**config.mk**
```make
export PLATFORM = ihp-sg13g2
export DESIGN_NAME = mult_arb
export DESIGN_NICKNAME = d
export VERILOG_FILES = /design/src/rtl/mult_arb.sv
export SDC_FILE = /design/constraint.sdc
export NUM_CORES = 1
export LEC_CHECK = 0
export BUFFER_PORTS_ARGS = -buffer_cell sg13g2_buf_2
export CELL_PAD_IN_SITES_DETAIL_PLACEMENT = 1
export CELL_PAD_IN_SITES_GLOBAL_PLACEMENT = 1
export CORE_UTILIZATION = 47
export CTS_CLUSTER_SIZE = 7
export DETAILED_ROUTE_END_ITERATION = 16
export GPL_TIMING_DRIVEN = 0
export PLACE_DENSITY_LB_ADDON = 0.1
export SLEW_MARGIN = 25
export SYNTH_ARGS = -nofsm -noshare
export SYNTH_HDL_FRONTEND = slang
export SYNTH_SLANG_ARGS = --single-unit
export TNS_END_PERCENT = 1
```
**constraint.sdc**
```tcl
create_clock -name clk -period 2.7 [get_ports clk]
set_input_delay 0.54 -clock clk [delete_from_list [all_inputs] [get_ports clk]]
set_output_delay 0.54 -clock clk [all_outputs]
set_load 0.01 [all_outputs]
```
**src/rtl/mult_arb.sv**
```systemverilog
// mult_arb: two requesters share one pipelined WxW multiplier.
// Round-robin arbitration on the request side; products come back on the
// requesting channel after LAT cycles, as a one-cycle pulse.
// Optional build macro MULT_ARB_FIXED_PRIO_EN: ch0 always wins contention
// and the round-robin pointer is removed (ch1 may starve).

module mult_arb #(
    parameter int W   = 8,
    parameter int LAT = 2
) (
    input  logic           clk,
    input  logic           rst,
    input  logic [W-1:0]   ch0_din_a,
    input  logic [W-1:0]   ch0_din_b,
    input  logic           ch0_sign,
    input  logic           ch0_vld,
    output logic           ch0_rdy,
    input  logic [W-1:0]   ch1_din_a,
    input  logic [W-1:0]   ch1_din_b,
    input  logic           ch1_sign,
    input  logic           ch1_vld,
    output logic           ch1_rdy,
    output logic [2*W-1:0] ch0_dout,
    output logic           ch0_dout_vld,
    output logic [2*W-1:0] ch1_dout,
    output logic           ch1_dout_vld,
    output logic           busy
);

    // Handshake: a request transfers on a cycle where chX_vld && chX_rdy.
    // While vld=1 and rdy=0 the requester holds din/sign stable; rdy is a
    // combinational grant, never asserted during rst, at most one per cycle.

    typedef struct packed {
        logic         vld;
        logic         tag;   // 0 = ch0, 1 = ch1
        logic         sign;
        logic [W-1:0] a;
        logic [W-1:0] b;
    } stage_t;

    logic           acc;
    logic           acc_tag;
    logic           acc_sign;
    logic [W-1:0]   acc_a;
    logic [W-1:0]   acc_b;
    stage_t         last;
    logic           pipe_any;
    logic [2*W-1:0] ext_a;
    logic [2*W-1:0] ext_b;
    logic [2*W-1:0] prod;

`ifdef MULT_ARB_FIXED_PRIO_EN
    // Fixed priority grant: ch1 only gets the multiplier when ch0 is idle.
    always_comb begin
        ch0_rdy = 1'b0;
        ch1_rdy = 1'b0;
        if (!rst) begin
            if (ch0_vld)
                ch0_rdy = 1'b1;
            else if (ch1_vld)
                ch1_rdy = 1'b1;
        end
    end
`else
    // ptr = 0 favours ch0, ptr = 1 favours ch1.
    logic ptr;

    // Round-robin grant: pointer only matters when both channels request.
    always_comb begin
        ch0_rdy = 1'b0;
        ch1_rdy = 1'b0;
        if (!rst) begin
            if (ch0_vld && (!ch1_vld || !ptr))
                ch0_rdy = 1'b1;
            else if (ch1_vld)
                ch1_rdy = 1'b1;
        end
    end

    // After an accept, favour the channel that was not granted.
    always_ff @(posedge clk) begin
        if (rst)
            ptr <= 1'b0;
        else if (acc)
            ptr <= ~acc_tag;
    end
`endif

    // Select the accepted channel's operands for pipeline entry.
    always_comb begin
        acc      = ch0_rdy | ch1_rdy;
        acc_tag  = ch1_rdy;
        acc_a    = ch1_rdy ? ch1_din_a : ch0_din_a;
        acc_b    = ch1_rdy ? ch1_din_b : ch0_din_b;
        acc_sign = ch1_rdy ? ch1_sign  : ch0_sign;
    end

    // Operand pipeline: LAT-1 registered stages feed the output register,
    // so the total accept-to-result latency is exactly LAT.
    if (LAT <= 1) begin : g_no_pipe
        assign last     = '{vld: acc, tag: acc_tag, sign: acc_sign, a: acc_a, b: acc_b};
        assign pipe_any = 1'b0;
    end else begin : g_pipe
        stage_t pipe [LAT-1];

        // Shift accepted operands and their channel tag toward the multiplier.
        always_ff @(posedge clk) begin
            if (rst) begin
                for (int k = 0; k < LAT-1; k++)
                    pipe[k] <= '0;
            end else begin
                pipe[0] <= '{vld: acc, tag: acc_tag, sign: acc_sign, a: acc_a, b: acc_b};
                for (int k = 1; k < LAT-1; k++)
                    pipe[k] <= pipe[k-1];
            end
        end

        // Any occupied stage means a result is still owed.
        always_comb begin
            pipe_any = 1'b0;
            for (int k = 0; k < LAT-1; k++)
                pipe_any = pipe_any | pipe[k].vld;
        end

        assign last = pipe[LAT-2];
    end

    // Extend each operand to 2W bits (sign or zero) and keep the low 2W bits
    // of the product; this is exact for every signed and unsigned pair.
    always_comb begin
        ext_a = {{W{last.sign & last.a[W-1]}}, last.a};
        ext_b = {{W{last.sign & last.b[W-1]}}, last.b};
        prod  = ext_a * ext_b;
    end

    // Route the finished product to the tagged channel; the other channel's
    // dout holds. busy covers every request whose pulse is still to come.
    always_ff @(posedge clk) begin
        if (rst) begin
            ch0_dout     <= '0;
            ch0_dout_vld <= 1'b0;
            ch1_dout     <= '0;
            ch1_dout_vld <= 1'b0;
            busy         <= 1'b0;
        end else begin
            ch0_dout_vld <= last.vld & ~last.tag;
            ch1_dout_vld <= last.vld &  last.tag;
            if (last.vld && !last.tag)
                ch0_dout <= prod;
            if (last.vld && last.tag)
                ch1_dout <= prod;
            busy <= acc | pipe_any;
        end
    end

endmodule

```
After elaboration in Yosys (flattened, before gate mapping)
Memories as Yosys holds them, arrays and structs flattened. Cells that the tools add are included.

Flip-flop bits (word level): 36. Memory bits (writable): 19. Input port bits: 38. Output and inout bits: 37. Logic and storage cells: 37. Memories kept: 1.

$mul: 1. Mux-type cells: 13. Bitwise operators: 8. Reductions and logical operators: 8.

Memories: g_pipe.pipe (depth 1, bits a word 19, rd ports 1, clocked after Yosys merged registers in 0, write ports 1, line 105) `stage_t pipe [LAT-1];`.

Operators by type and width (number): 19-bit 2-to-1 mux (1); 19-bit OR reduction (1); 9-bit by 9-bit multiplier with 16-bit output (1); 8-bit 2-to-1 mux (2); 1-bit 2-to-1 mux (10); 1-bit AND (4); 1-bit logical AND (3); 1-bit logical NOT (3); 1-bit NOT (2); 1-bit bitwise OR (2); 1-bit logical OR (1).

Longest topological paths before layout
Gate-level depths: netlist of run 1.

Depth after elaboration: 7. Gate-level depth with buffers: 19. Mapped depth without buffers: 14.

Worst setup path after synthesis of run 1
Ideal clock, no wire load.

Path kind: flip-flop to flip-flop. Start: memory g_pipe.pipe[0][3] (netlist bit). End: register ch0_dout[15]. Setup time: 0.135 ns. Arrival: 2.261 ns. Data required time: 2.565 ns. Path slack: 0.304 ns. Cell stages (with the launch flop): 18. Path buffers: 3. Period minus slack after synthesis: 2.396 ns. Path through: dfrbpq_1 > buf_8 > nand2_1 > xor2_1 > xnor2_1 > xnor2_1 > mux2_1 > buf_4 > a221oi_1 > nor2_1 > a21oi_1 > xnor2_1 > and2_1 > and4_1 > a221oi_1 > buf_4 > and2_1 > nor4_2.

Longest elaborated chain between the ends: 2.

RTL lines: from (decl) (line 105); memory read 1 x 19 bit; 9-bit by 9-bit multiplier with 16-bit output (line 134) `prod = ext_a * ext_b;`; to (signal assigned) (line 150) `ch0_dout <= prod;`; to (decl) (line 23) `output logic [2*W-1:0] ch0_dout,`.

Every way passes these cells. A chain may end at the register's enable or synchronous reset.

Worst setup path after layout of run 1
Start: memory g_pipe.pipe[0][12] (netlist bit). End: register ch1_dout[10].

Longest elaborated chain between the ends: 2.

RTL lines: memory read 1 x 19 bit; 9-bit by 9-bit multiplier with 16-bit output (line 134); to (signal assigned) (line 152) `ch1_dout <= prod;`; to (decl) (line 25) `output logic [2*W-1:0] ch1_dout,`.

Every way passes these cells.

==> results.txt, run 1 <==
- Top post-synthesis cells by count: 154 x sg13g2_nand2_1, 93 x sg13g2_a21oi_1, 81 x sg13g2_xnor2_1, 72 x sg13g2_nor2_1, 70 x sg13g2_o21ai_1
- Clock buffer count from CTS: 9
* Area of the mapped netlist: 11100 µm²
* Largest fanout of any net on the critical path: 6
- Headroom to the max-slew limit came out at 0.866.
- Post-synthesis cell type with the largest combined area: sg13g2_dfrbpq_1
- Peak per-stage delay on the critical path: 0.23 ns
* I/O Buffers: 73
- STA classifies the critical path startpoint as a register.
- Buffers inserted to repair hold after CTS numbered 0.
- WL per Instance: 33.0 µm
* DRC errors left: 0
- Fraction of the core area covered by cells at the end of the flow: 0.658
- Kind of critical path: reg2reg
* Register bit total from synthesis: 55
- Type of the tightest min-delay check: reg2reg
- Final antenna-violating net count: 0
- Synth-to-layout area growth: 37.4%
* Clock tree skew after final layout: 0.00631 ns
- Area occupied by registers: 2710 µm²
* Final setup violating endpoints: 20
- Across every metal layer, demand over resource in global routing totals 0.126.
- In the post-synthesis netlist, the cell with the most instances is sg13g2_nand2_1.
* Overflow left after global routing: 0
* Pin count of the biggest net entering global routing: 9
- Final Hold Vio Count: 0
* CTS Root Cell: sg13g2_buf_8
- At the pin with the least slew margin, the transition time is 0.335 ns.
* Final critical-path required period: 3.00 ns
- Violation count after the first detailed-route iteration: 747
* Total wire length after detailed routing: 41500 µm
- Mean cell area of the mapped netlist: 12.7 µm²
- Clk pin slew, worst setup/hold paths: 0.03 ns
- Of the post-synthesis cell area, the dominant cell type holds 0.243.
- Num Clock Sinks: 55
* Slowest-stage cell, CP: sg13g2_dfrbpq_2
* Antenna diode count: 0
- Clock tree from TritonCTS: built
- Vert. Die Dim: 189 µm
- In this run the horizontal extent of the chip is 189 µm.
- Via count of the first global-routing pass: 7667
- Pleak: 445 nW
* Maximum number of buffers from clock root to sink: 2
- Across the run, the number of max-cap violations was 0.
- Worst IR Drop VDD: 7.50 mV
* Initial core utilization: 0.479
* Pins over their fanout limit: 0
* Final Worst Setup Slack: -0.298 ns
* Required time worst endpoint: 2.75 ns
- The floorplan step defined a die boundary enclosing 35600 µm².
* Finished Layout Cells: 1259
- Violations in the final reports: setup timing
* Weighted congestion reported at the end of routability-driven placement: 0.546
- The number of antenna violations at the first check in global routing came to 0.
- The number of buffers and inverters on the critical path is 6.
* Sequential fraction of the synthesis area: 0.243
- Setup repair after global routing could not meet its margin everywhere.
- STA classifies the critical path endpoint as a register.
* Core Box Area: 23200 µm²
- Fraction of final layout cells sized beyond drive strength 1: 0.208
* Unique cell type count in the Yosys netlist: 35
* Nets: 1298
- After floorplanning, the core was divided into 40 placement rows.
- Cell type group with the largest total delay on the critical path: compound AO/OA/AOI/OAI gates
- Ys flop type: sg13g2_dfrbpq_1
- Total number of yosys warnings: 1
- CP cell instances: buf_16 -> nand2_2 -> xor2_1 -> buf_1 -> xnor2_1 -> a21oi_1 -> o21ai_1 -> a21o_1 -> buf_1 -> nand2_1 -> xnor2_1 -> buf_2 -> buf_1 -> a21oi_1 -> a21o_1 -> a221oi_1 -> buf_4 -> xor2_1 -> a22oi_1 -> a21oi_1
- DR vias: 8426
* Number of standard cells after synthesis: 876
- The first detailed-routing pass ran for 5 iterations.
* Pre-CTS setup slack: -0.575 ns
* H-Tree Level Count: 3
* Clk Latency, worst-skew pair: 0.19 ns
- Counting tap cells, the placed design contains a total of 1047 instances.
- # fillers: 1702
- Max-slew violation total from the final report: 0
* Half-perimeter wire length after placement: 23300 µm
- First-pass GRT wire length: 52200 µm
- Ranked by total cell area, the synthesized netlist is headed by sg13g2_dfrbpq_1 24%, sg13g2_xnor2_1 11%, sg13g2_nand2_1 10%, sg13g2_a21oi_1 7.6%, sg13g2_o21ai_1 5.7%.
- Pwr dens: 171 nW/µm²
* Outcome: finished, violations left
- Routed vias/inst: 6.69
* Count of inserted tapcells: 0
* Fin crit share: 1.11
- Total I/O pin count: 75
- Footprint of the multi-input gates: 7610 µm²
- Signal arrival time at the worst endpoint: 3.05 ns
- Maximum clock frequency: 334 MHz
[layout make-up]
cell class                 instances  area share
buffer                            59      0.0616
multi-input combinational        738       0.499
clock buffer                       9      0.0139
tie                               55      0.0262
clock inverter                     1    0.000357
sequential                        55       0.178
timing repair buffer             327       0.215
inverter                          15     0.00548
[final timing paths]
path / from / cells past startpoint / endpoint / slack, ns
worst max-delay path: g_pipe.pipe[0][12] / 20 / ch1_dout[10] / -0.30
worst max register to register: g_pipe.pipe[0][12] / 20 / ch1_dout[10] / -0.30
worst min-delay path: ch1_dout[11] / 2 / ch1_dout[11] / 0.30
worst min register to register: ch1_dout[11] / 2 / ch1_dout[11] / 0.30
[report_power, final]
group | switching [mW] | internal [mW]
sequential | 0.0218 | 1.16
combinational | 0.521 | 0.431
clock | 0.222 | 0.247
total | 0.765 | 1.84
[stage by stage]
stage	hold slack (ns)	instance area, µm²	power, mW	setup TNS, ns
2_1_floorplan	0.290	11500	1.64	0
6_report	0.296	15200	2.61	-4.69
4_1_cts	0.300	14200	2.42	-0.00883
3_5_place_dp	0.291	12500	1.83	-7.19
5_1_grt	0.312	15200	2.70	-8.54
3_3_place_gp	0.286	12100	1.79	-0.522
[registers in the layout (all words and copies together), names as in the netlist]
name,cells
ch1_dout_vld,1
ch0_dout_vld,1
g_pipe.pipe,19
ch0_dout,16
ch1_dout,16
busy,1
ptr,1
[kinds of logic (layout without fill, tap and decap cells)]
logic type,Yosys count,after routing,share of synthesized area
buf+inv,82,411,0.0900
mux,14,14,0.0229
compound gates,204,204,0.180
simple gates,401,401,0.308
flops,55,55,0.243
xor+xnor,119,119,0.156
other cells,1,55,0.000655
[worst min-delay path: cells and delay by family (launching register included)]
kind / cells / cell delay (ns)
simple gates: 1 / 0.04
compound gates: 1 / 0.05
flops: 1 / 0.18
[layout by cell type, fill, tap and decap left out, drive strengths merged, types with 9 or more instances in the layout]
| cell | count |
|---|---|
| a21o | 12 |
| a21oi | 93 |
| a221oi | 13 |
| a22oi | 16 |
| and2 | 20 |
| buf | 395 |
| dfrbpq | 55 |
| inv | 16 |
| mux2 | 14 |
| nand2 | 159 |
| nand2b | 35 |
| nand3 | 26 |
| nand4 | 16 |
| nor2 | 73 |
| nor2b | 16 |
| nor3 | 20 |
| o21ai | 70 |
| or2 | 9 |
| tiehi | 55 |
| xnor2 | 81 |
| xor2 | 38 |
[repair_timing]
item | CTS | global route
pin swaps | 73 | 76
setup buffers | 150 | 65
resized for setup | 98 | 94
setup endpoints to repair | 16 | 22
[per-layer routing]
layer,wire length [µm],vias up,GRT usage
Metal2,21000,4104,0.329
Metal3,15900,588,0.185
Metal4,4520,20,0.00892
Metal5,126,-,0
Metal1,-,3714,-
No activity file was read; power rests on OpenSTA's default activity.
==> inputs of run 2 (changes only) <==
- SKIP_LAST_GASP: not set -> 1
==> results.txt, run 2 (synthesized netlist as in run 1, its figures left out) <==
- Horizontal die dimension: 189 µm (unchanged)
* Cell type group with the largest total delay on the critical path: buffers and inverters
- H-Tree Level Count: 3 (unchanged)
- Total Metal3 wirelength after detailed routing: 15600 µm (-1.5%)
- The largest fanout on the critical path came to 6 (unchanged).
* WP buf/inv: 17 (+11)
- Max FFs per register: 19 (unchanged)
- The startpoint identified for the worst hold timing path is ch1_dout[11].
* Sum of internal, switching and leakage power: 2.58 mW (-0.91%)
- Share of total power in combinational logic: 0.358 (-0.008)
- Vert. Die Dim: 189 µm (unchanged)
- Layout Cell Area excl Fill: 14900 µm² (-2.1%)
- Maximum number of buffers from clock root to sink: 2 (unchanged)
* Die footprint: 35600 µm² (unchanged)
- The setup TNS after final layout came to -4.03 ns (+0.656 ns).
* Overflow left after global routing: 0 (unchanged)
- Sw frac: 0.293 (-0.000970)
- The largest registers in the layout are g_pipe.pipe (19), ch0_dout (16), ch1_dout (16).
* Type of element capturing the critical path: register
- Fraction of the core area covered by cells at the end of the flow: 0.644 (-0.0139)
- The effective utilization at floorplan is 0.479 (unchanged).
- The net switching power is 0.756 mW (-1.2%).
- The setup slack of the most critical reg-to-reg path is -0.27 ns (+0.03 ns).
- Length of routed wiring on Metal2: 20100 µm (-4.3%)
- Final Hold Vio Count: 0 (unchanged)
- Most common library cell in the layout ignoring fill and taps: sg13g2_buf_1
* Num Clock Sinks: 55 (unchanged)
- Pwr dens: 173 nW/µm² (+1.2%)
- Reg-to-reg endpoint: ch1_dout[5]
- Worst-case hold path end point: ch1_dout[11]
- Total I/O pin count: 75 (unchanged)
- Core Box Area: 23200 µm² (unchanged)
- Outcome: finished, violations left
- Worst slew margin: 0.874 (+0.00733)
- The all-layer global routing usage came to 0.126 (-0.000739).
* Number of placed instances, taps included: 1047 (unchanged)
* Number of standard-cell rows in the floorplan: 40 (unchanged)
* Half-perimeter wire length after placement: 23300 µm (unchanged)
* Worst Hold Margin: 0.299 ns (+0.00287 ns)
* First-pass GRT wire length: 51900 µm (-0.58%)
- Finished Layout Cells: 1245 (-1.1%)
- The cell sitting at the root of the clock tree is a sg13g2_buf_8.
- The fraction of layout instances using a drive strength above 1 came to 0.194 (-0.0137).
* Synth-to-layout area growth: 34.6%
* Final critical-path required period: 2.97 ns (-0.0275 ns)
- The final worst-path cycle share was 1.10 (-0.0102).
- The share of total power in sequential cells was 0.458 (+0.004).
- The post-detailed-route count of antenna-violating nets was 0 (unchanged).
- P_int: 1.83 mW (-0.78%)
- The routability congestion estimate from global placement was 0.546 (unchanged).
* Leading cell types in the layout, fill and taps excluded: 201 x sg13g2_buf_1, 138 x sg13g2_nand2_1, 108 x sg13g2_buf_2
- The diode insertion count for antenna repair was 0 (unchanged).
* DRC errors left: 0 (unchanged)
- The number of global-route vias before repair came to 7571 (-1.3%).
- Type of the tightest min-delay check: reg2reg
- The well-tap cell count was 0 (unchanged).
- The setup skew after layout was 0.00731 ns (+0.00101 ns).
- The depth of the most critical reg-to-reg path was 29 (+45%).
* Violation count after the first detailed-route iteration: 661 (-12%)
- The number of nets in the layout is 1284 (-1.1%).
* Slowest-stage cell, CP: sg13g2_xor2_1
* Total wire length after detailed routing: 40300 µm (-3.0%)
* Clk pin slew, worst setup/hold paths: 0.03 ns (about the same)
- The worst register-to-register path begins at g_pipe.pipe[0][8].
* Peak per-stage delay on the critical path: 0.20 ns (-0.03 ns)
- The number of setup violations in the final report is 24 (+20%).
- Slew at the pin closest to its max-slew limit: 0.316 ns (-0.0184 ns)
- Pleak: 458 nW (+2.8%)
- The count of final max-slew check failures was 0 (unchanged).
- Violations in the final reports: setup timing
* I/O Buffers: 73 (unchanged)
- Kind of critical path: reg2reg
- Clock buffer count from CTS: 9 (unchanged)
- Setup repair after global routing could not meet its margin everywhere.
- The number of max-fanout violations in the final report was 0 (unchanged).
- STA classifies the critical path startpoint as a register.
* Count of TritonRoute iterations in the first routing pass: 5 (unchanged)
* Clock tree from TritonCTS: built
* Maximum clock frequency: 337 MHz (+0.93%)
* Clk Latency, worst-skew pair: 0.19 ns (about the same)
- Instance area at placement: 12500 µm² (unchanged)
- In this design, the critical path's most frequently occurring cell is sg13g2_buf_1.
- The share of total power in the clock network was 0.185 (+0.005).
- WL per Instance: 32.3 µm (-1.9%)
- Worst IR Drop VDD: 2.91 mV (-61%)
* Final Worst Setup Slack: -0.271 ns (+0.0275 ns)
- The number of antenna violations at the first check in global routing is 0 (unchanged).
- The number of violations of the max-capacitance limit was 0 (unchanged).
- The worst hold path depth is 2 (unchanged).
- The via count of the routed design is 8231 (-2.3%).
- The required time at the worst-slack endpoint was 2.76 ns (about the same).
* Most flop-heavy register: g_pipe.pipe
- Pre-CTS setup slack: -0.575 ns (unchanged)
- The critical path arrival is 3.04 ns (about the same).
- The routed length on Metal4 was 4430 µm (-2.1%).
* Pin count of the biggest net entering global routing: 9 (unchanged)
* Routed vias/inst: 6.61 (-1.2%)
[run 2: changes by cell type in the layout (fill, tap and decap cells not counted), moves of 2 or more]
cell,before,now
sg13g2_nor2_2,13,9
sg13g2_buf_16,13,8
sg13g2_buf_2,113,108
sg13g2_a21oi_1,81,85
sg13g2_buf_8,45,48
sg13g2_buf_1,206,201
sg13g2_buf_4,18,16
sg13g2_a21oi_2,12,8
sg13g2_nand2b_2,4,2
sg13g2_nor2_1,60,64
sg13g2_nand2b_1,31,33
[run 2: worst register-to-register path: cells and delay by family (launching register included)]
family	cells	stage delay (ns)
xor gates and xnor gates	3	0.53
AOI/OAI and AO/OA	5	0.41
buffers and inverters	17	1.27
DFF	1	0.19
and+or+nand+nor	4	0.45
[run 2: cell type report]
| type | instances | area, µm² |
|---|---|---|
| Inverter | 15 | 83.5 |
| Clock buffer | 9 | 212 |
| Buffer | 59 | 878 |
| Timing Repair Buffer | 313 | 3080 |
| Fill cell | 1745 | 8240 |
| Tie cell | 55 | 399 |
| Multi-Input combinational cell | 738 | 7550 |
| Sequential cell | 55 | 2710 |
| Clock inverter | 1 | 5.44 |
[run 2: worst max-delay path by stage]
| stage | from | to | slack (ns) | cells past startpoint |
|---|---|---|---|---|
| 3_3_place_gp | g_pipe.pipe[0][16] | ch1_dout[15] | -0.10 | 17 |
| 6_report | g_pipe.pipe[0][8] | ch1_dout[5] | -0.27 | 29 |
| 5_1_grt | g_pipe.pipe[0][8] | ch1_dout[5] | -0.48 | 29 |
| 4_1_cts | g_pipe.pipe[0][2] | ch1_dout[15] | -0.02 | 19 |
| 3_5_place_dp | g_pipe.pipe[0][4] | ch1_dout[11] | -0.58 | 19 |
| 2_1_floorplan | g_pipe.pipe[0][3] | ch0_dout[15] | 0.30 | 17 |
[run 2: what timing repair did]
item / 4_1_cts / 5_1_grt
endpoints found under the setup margin: 16 / 22
resized for setup: 88 / 75
hold buffers: 0 / 0
pin swaps: 70 / 67
setup buffers: 150 / 53
cloned: 0 / 0
[run 2: power by group through the flow]
stage	logic [mW]	clock network [mW]	registers (mW)
4_1_cts	0.770	0.463	1.18
3_5_place_dp	0.644	0	1.19
3_3_place_gp	0.602	0	1.18
2_1_floorplan	0.453	0	1.19
5_1_grt	0.986	0.507	1.18
6_report	0.923	0.477	1.18
[run 2: per-layer routing]
metal / track usage / up-vias / share of wire
Metal1: - / 3681 / -
Metal3: 0.186 / 550 / 0.39
Metal5: 0 / - / 0.0027
Metal2: 0.322 / 3979 / 0.50
Metal4: 0.0106 / 21 / 0.11
==> inputs of run 3 (changes only) <==
- CORE_ASPECT_RATIO: not set -> 2
==> results.txt, run 3 (synthesized netlist as in run 1, its figures left out) <==
* Cell count of the worst reg-to-reg path: 21 (-28%)
- The well-tap cell count is 0 (unchanged).
* H-Tree Level Count: 3 (unchanged)
* Pin count of the biggest net entering global routing: 9 (unchanged)
* Required time worst endpoint: 2.79 ns (+0.03 ns)
- The power density over the cells is 187 nW/µm² (+8.0%).
* Die footprint: 36200 µm² (+1.8%)
- The number of core rows was 57 (+43%).
* Final Worst Setup Slack: -0.164 ns (+0.106 ns)
- The setup skew after layout was 0.00363 ns (-0.00368 ns).
- # fillers: 1777 (+1.8%)
* Final setup violating endpoints: 16 (-33%)
- By startpoint and endpoint, the worst setup path is classified as reg2reg.
* Leading cell types in the layout, fill and taps excluded: 150 x sg13g2_buf_1, 137 x sg13g2_nand2_1, 103 x sg13g2_buf_2
* Power share of the sequential group: 0.433 (-0.025)
- The all-layer global routing usage was 0.119 (-0.00672).
* Max FFs per register: 19 (unchanged)
- Max-slew violation total from the final report: 0 (unchanged)
- Num Clock Sinks: 55 (unchanged)
- The worst-skew pair later-pin latency was 0.22 ns (+0.03 ns).
* Registers with the most flip-flops: g_pipe.pipe (19), ch0_dout (16), ch1_dout (16)
- Initial core utilization: 0.476 (-0.00243)
- The peak ir drop on the vdd network came to 4.27 mV (+47%).
- Pins over their fanout limit: 0 (unchanged)
- Overflow left after global routing: 0 (unchanged)
- The post-detailed-route count of antenna-violating nets came to 0 (unchanged).
- Clock buffer count from CTS: 9 (unchanged)
* Number of antenna violations at the first check in global routing: 0 (unchanged)
- The critical path arrival was 2.95 ns (-0.09 ns).
* Vert. Die Dim: 252 µm (+34%)
* Pleak: 488 nW (+6.5%)
- CTS Root Cell: sg13g2_buf_8
* Slew at the pin closest to its max-slew limit: 0.301 ns (-0.0154 ns)
* Violations in the final reports: setup timing
* Total I/O pin count: 75 (unchanged)
- The internal power contribution came to 2.01 mW (+10%).
- WL per Instance: 29.3 µm (-9.5%)
- Cts-stage hold buffer count: 0 (unchanged)
- The final worst-path cycle share was 1.06 (-0.0393).
* Share of total power in combinational logic: 0.313 (-0.045)
- The post-layout instance count excluding filler cells is 1194 (-4.1%).
- The first-pass GRT wire length was 48200 µm (-7.2%).
* Instance area at placement: 12500 µm² (unchanged)
- Largest fanout of any net on the critical path: 5 (-1)
- Type of the tightest min-delay check: reg2reg
* Synth-to-layout area growth: 32.1%
- The number of detailed-routing iterations run before antenna repair came to 5 (unchanged).
- Switching component of the power: 0.728 mW (-3.7%)
- TritonCTS built the clock tree.
- The vias per cell was 6.33 (-4.3%).
- RSZ-0062 raised after global routing: true
* Total wire length after detailed routing: 35000 µm (-13%)
* Final Hold Vio Count: 0 (unchanged)
- Outcome: finished, violations left
* Weighted congestion reported at the end of routability-driven placement: 0.540 (-1.0%)
* Via count of the first global-routing pass: 6899 (-8.9%)
* Clk pin slew, worst setup/hold paths: 0.03 ns (about the same)
- Final critical-path required period: 2.86 ns (-0.106 ns)
- The placed wire-length estimate after detailed placement is 24400 µm (+4.7%).
- The worst setup path is launched from a register.
- The worst hold slack across all endpoints is 0.295 ns (-0.00417 ns).
- I/O Buffers: 73 (unchanged)
- The switching portion of total power was 0.266 (-0.0270).
- Number of cells on the worst hold path: 2 (unchanged)
- The peak clock frequency supported by timing came to 349 MHz (+3.7%).
- Most common library cell in the layout ignoring fill and taps: sg13g2_buf_1
- Antenna diode count: 0 (unchanged)
* Violation count after the first detailed-route iteration: 583 (-12%)
* Relative contribution of the clock network to total power: 0.254 (+0.069)
- Reported max-cap violation count: 0 (unchanged)
- The number of design rule violations left after detail routing came to 0 (unchanged).
- Horizontal die dimension: 144 µm (-24%)
- The post-route standard cell area excluding fillers is 14600 µm² (-1.8%).
- Type of element capturing the critical path: register
- The number of nets in the layout is 1233 (-4.0%).
- DR vias: 7555 (-8.2%)
- The fraction of layout instances using a drive strength above 1 was 0.209 (+0.0142).
* Maximum number of buffers from clock root to sink: 2 (unchanged)
* Number of placed instances, taps included: 1047 (unchanged)
* Worst slew margin: 0.880 (+0.00616)
- Core Box Area: 23300 µm² (+0.51%)
* Most flop-heavy register: g_pipe.pipe
[run 3: changes by cell type in the layout (fill, tap and decap cells not counted), moves of 3 or more]
| cell | change |
|---|---|
| sg13g2_buf_8 | -9 |
| sg13g2_buf_1 | -51 |
| sg13g2_a21oi_1 | -3 |
| sg13g2_buf_16 | +4 |
| sg13g2_buf_4 | +10 |
| sg13g2_buf_2 | -5 |
| sg13g2_a21oi_2 | +3 |
[run 3: path summary, 6_finish.rpt]
kind,from,to,slack (ns)
worst max-delay path,g_pipe.pipe[0][4],ch0_dout[14],-0.16
worst min-delay path,ch0_dout[11],ch0_dout[11],0.29
worst max register to register,g_pipe.pipe[0][4],ch0_dout[14],-0.16
worst min register to register,ch0_dout[11],ch0_dout[11],0.29
[run 3: metrics by stage]
stage | TNS (ns) | power (mW) | utilization | worst slack, ns
floorplan | 0 | 1.64 | - | 0.304
global placement | -3.14 | 1.80 | 0.522 | -0.392
detailed placement | -9.83 | 1.84 | 0.535 | -0.711
CTS | -0.00662 | 2.65 | 0.601 | -0.00489
global route | -4.94 | 2.84 | 0.629 | -0.355
finish | -1.70 | 2.74 | 0.629 | -0.164
[run 3: repair_timing]
item / in CTS / in global routing
endpoints found under the setup margin: 17 / 16
gates resized for setup: 107 / 49
endpoints found under the hold margin: 0 / 0
pin swaps: 70 / 77
setup buffers: 89 / 57
[run 3: final cells by class]
type | count | area (µm²) | share of cell area
clock inverters | 1 | 5.44 | 0.000372
inverters | 15 | 81.6 | 0.00558
tie cells | 55 | 399 | 0.0273
multi-input cells | 738 | 7580 | 0.518
repair buffers | 261 | 2580 | 0.176
flip-flops and latches | 55 | 2710 | 0.185
plain buffers | 60 | 896 | 0.0612
clock buffers | 9 | 386 | 0.0264
[run 3: power groups by stage]
stage               clock [mW]  sequential, mW  combinational (mW)
finish                   0.696            1.19               0.857
global route             0.729            1.19               0.926
CTS                      0.705            1.18               0.762
detailed placement           0            1.19               0.652
global placement             0            1.19               0.617
floorplan                    0            1.19               0.453
[run 3: worst max-delay path: stages (launching register included)]
cell,delay (ns)
sg13g2_dfrbpq_2,0.20
sg13g2_buf_8,0.09
sg13g2_buf_1,0.09
sg13g2_buf_1,0.10
sg13g2_a22oi_1,0.09
sg13g2_o21ai_1,0.10
sg13g2_buf_2,0.14
sg13g2_xor2_1,0.15
sg13g2_a21oi_1,0.08
sg13g2_o21ai_1,0.18
sg13g2_nand3_1,0.25
sg13g2_a21oi_2,0.10
sg13g2_o21ai_1,0.12
sg13g2_buf_1,0.09
sg13g2_buf_1,0.07
sg13g2_buf_1,0.08
sg13g2_xnor2_1,0.12
sg13g2_o21ai_1,0.10
sg13g2_a221oi_1,0.20
sg13g2_buf_4,0.16
sg13g2_xnor2_1,0.12
sg13g2_a21oi_1,0.10
[run 3: routing by layer]
metal	up-vias	share of wire	routed length [µm]	global-route usage
Metal5	-	0.00037	13	0
Metal2	3497	0.54	18900	0.327
Metal3	465	0.32	11200	0.139
Metal4	6	0.14	4830	0.0282
Metal1	3587	-	-	-
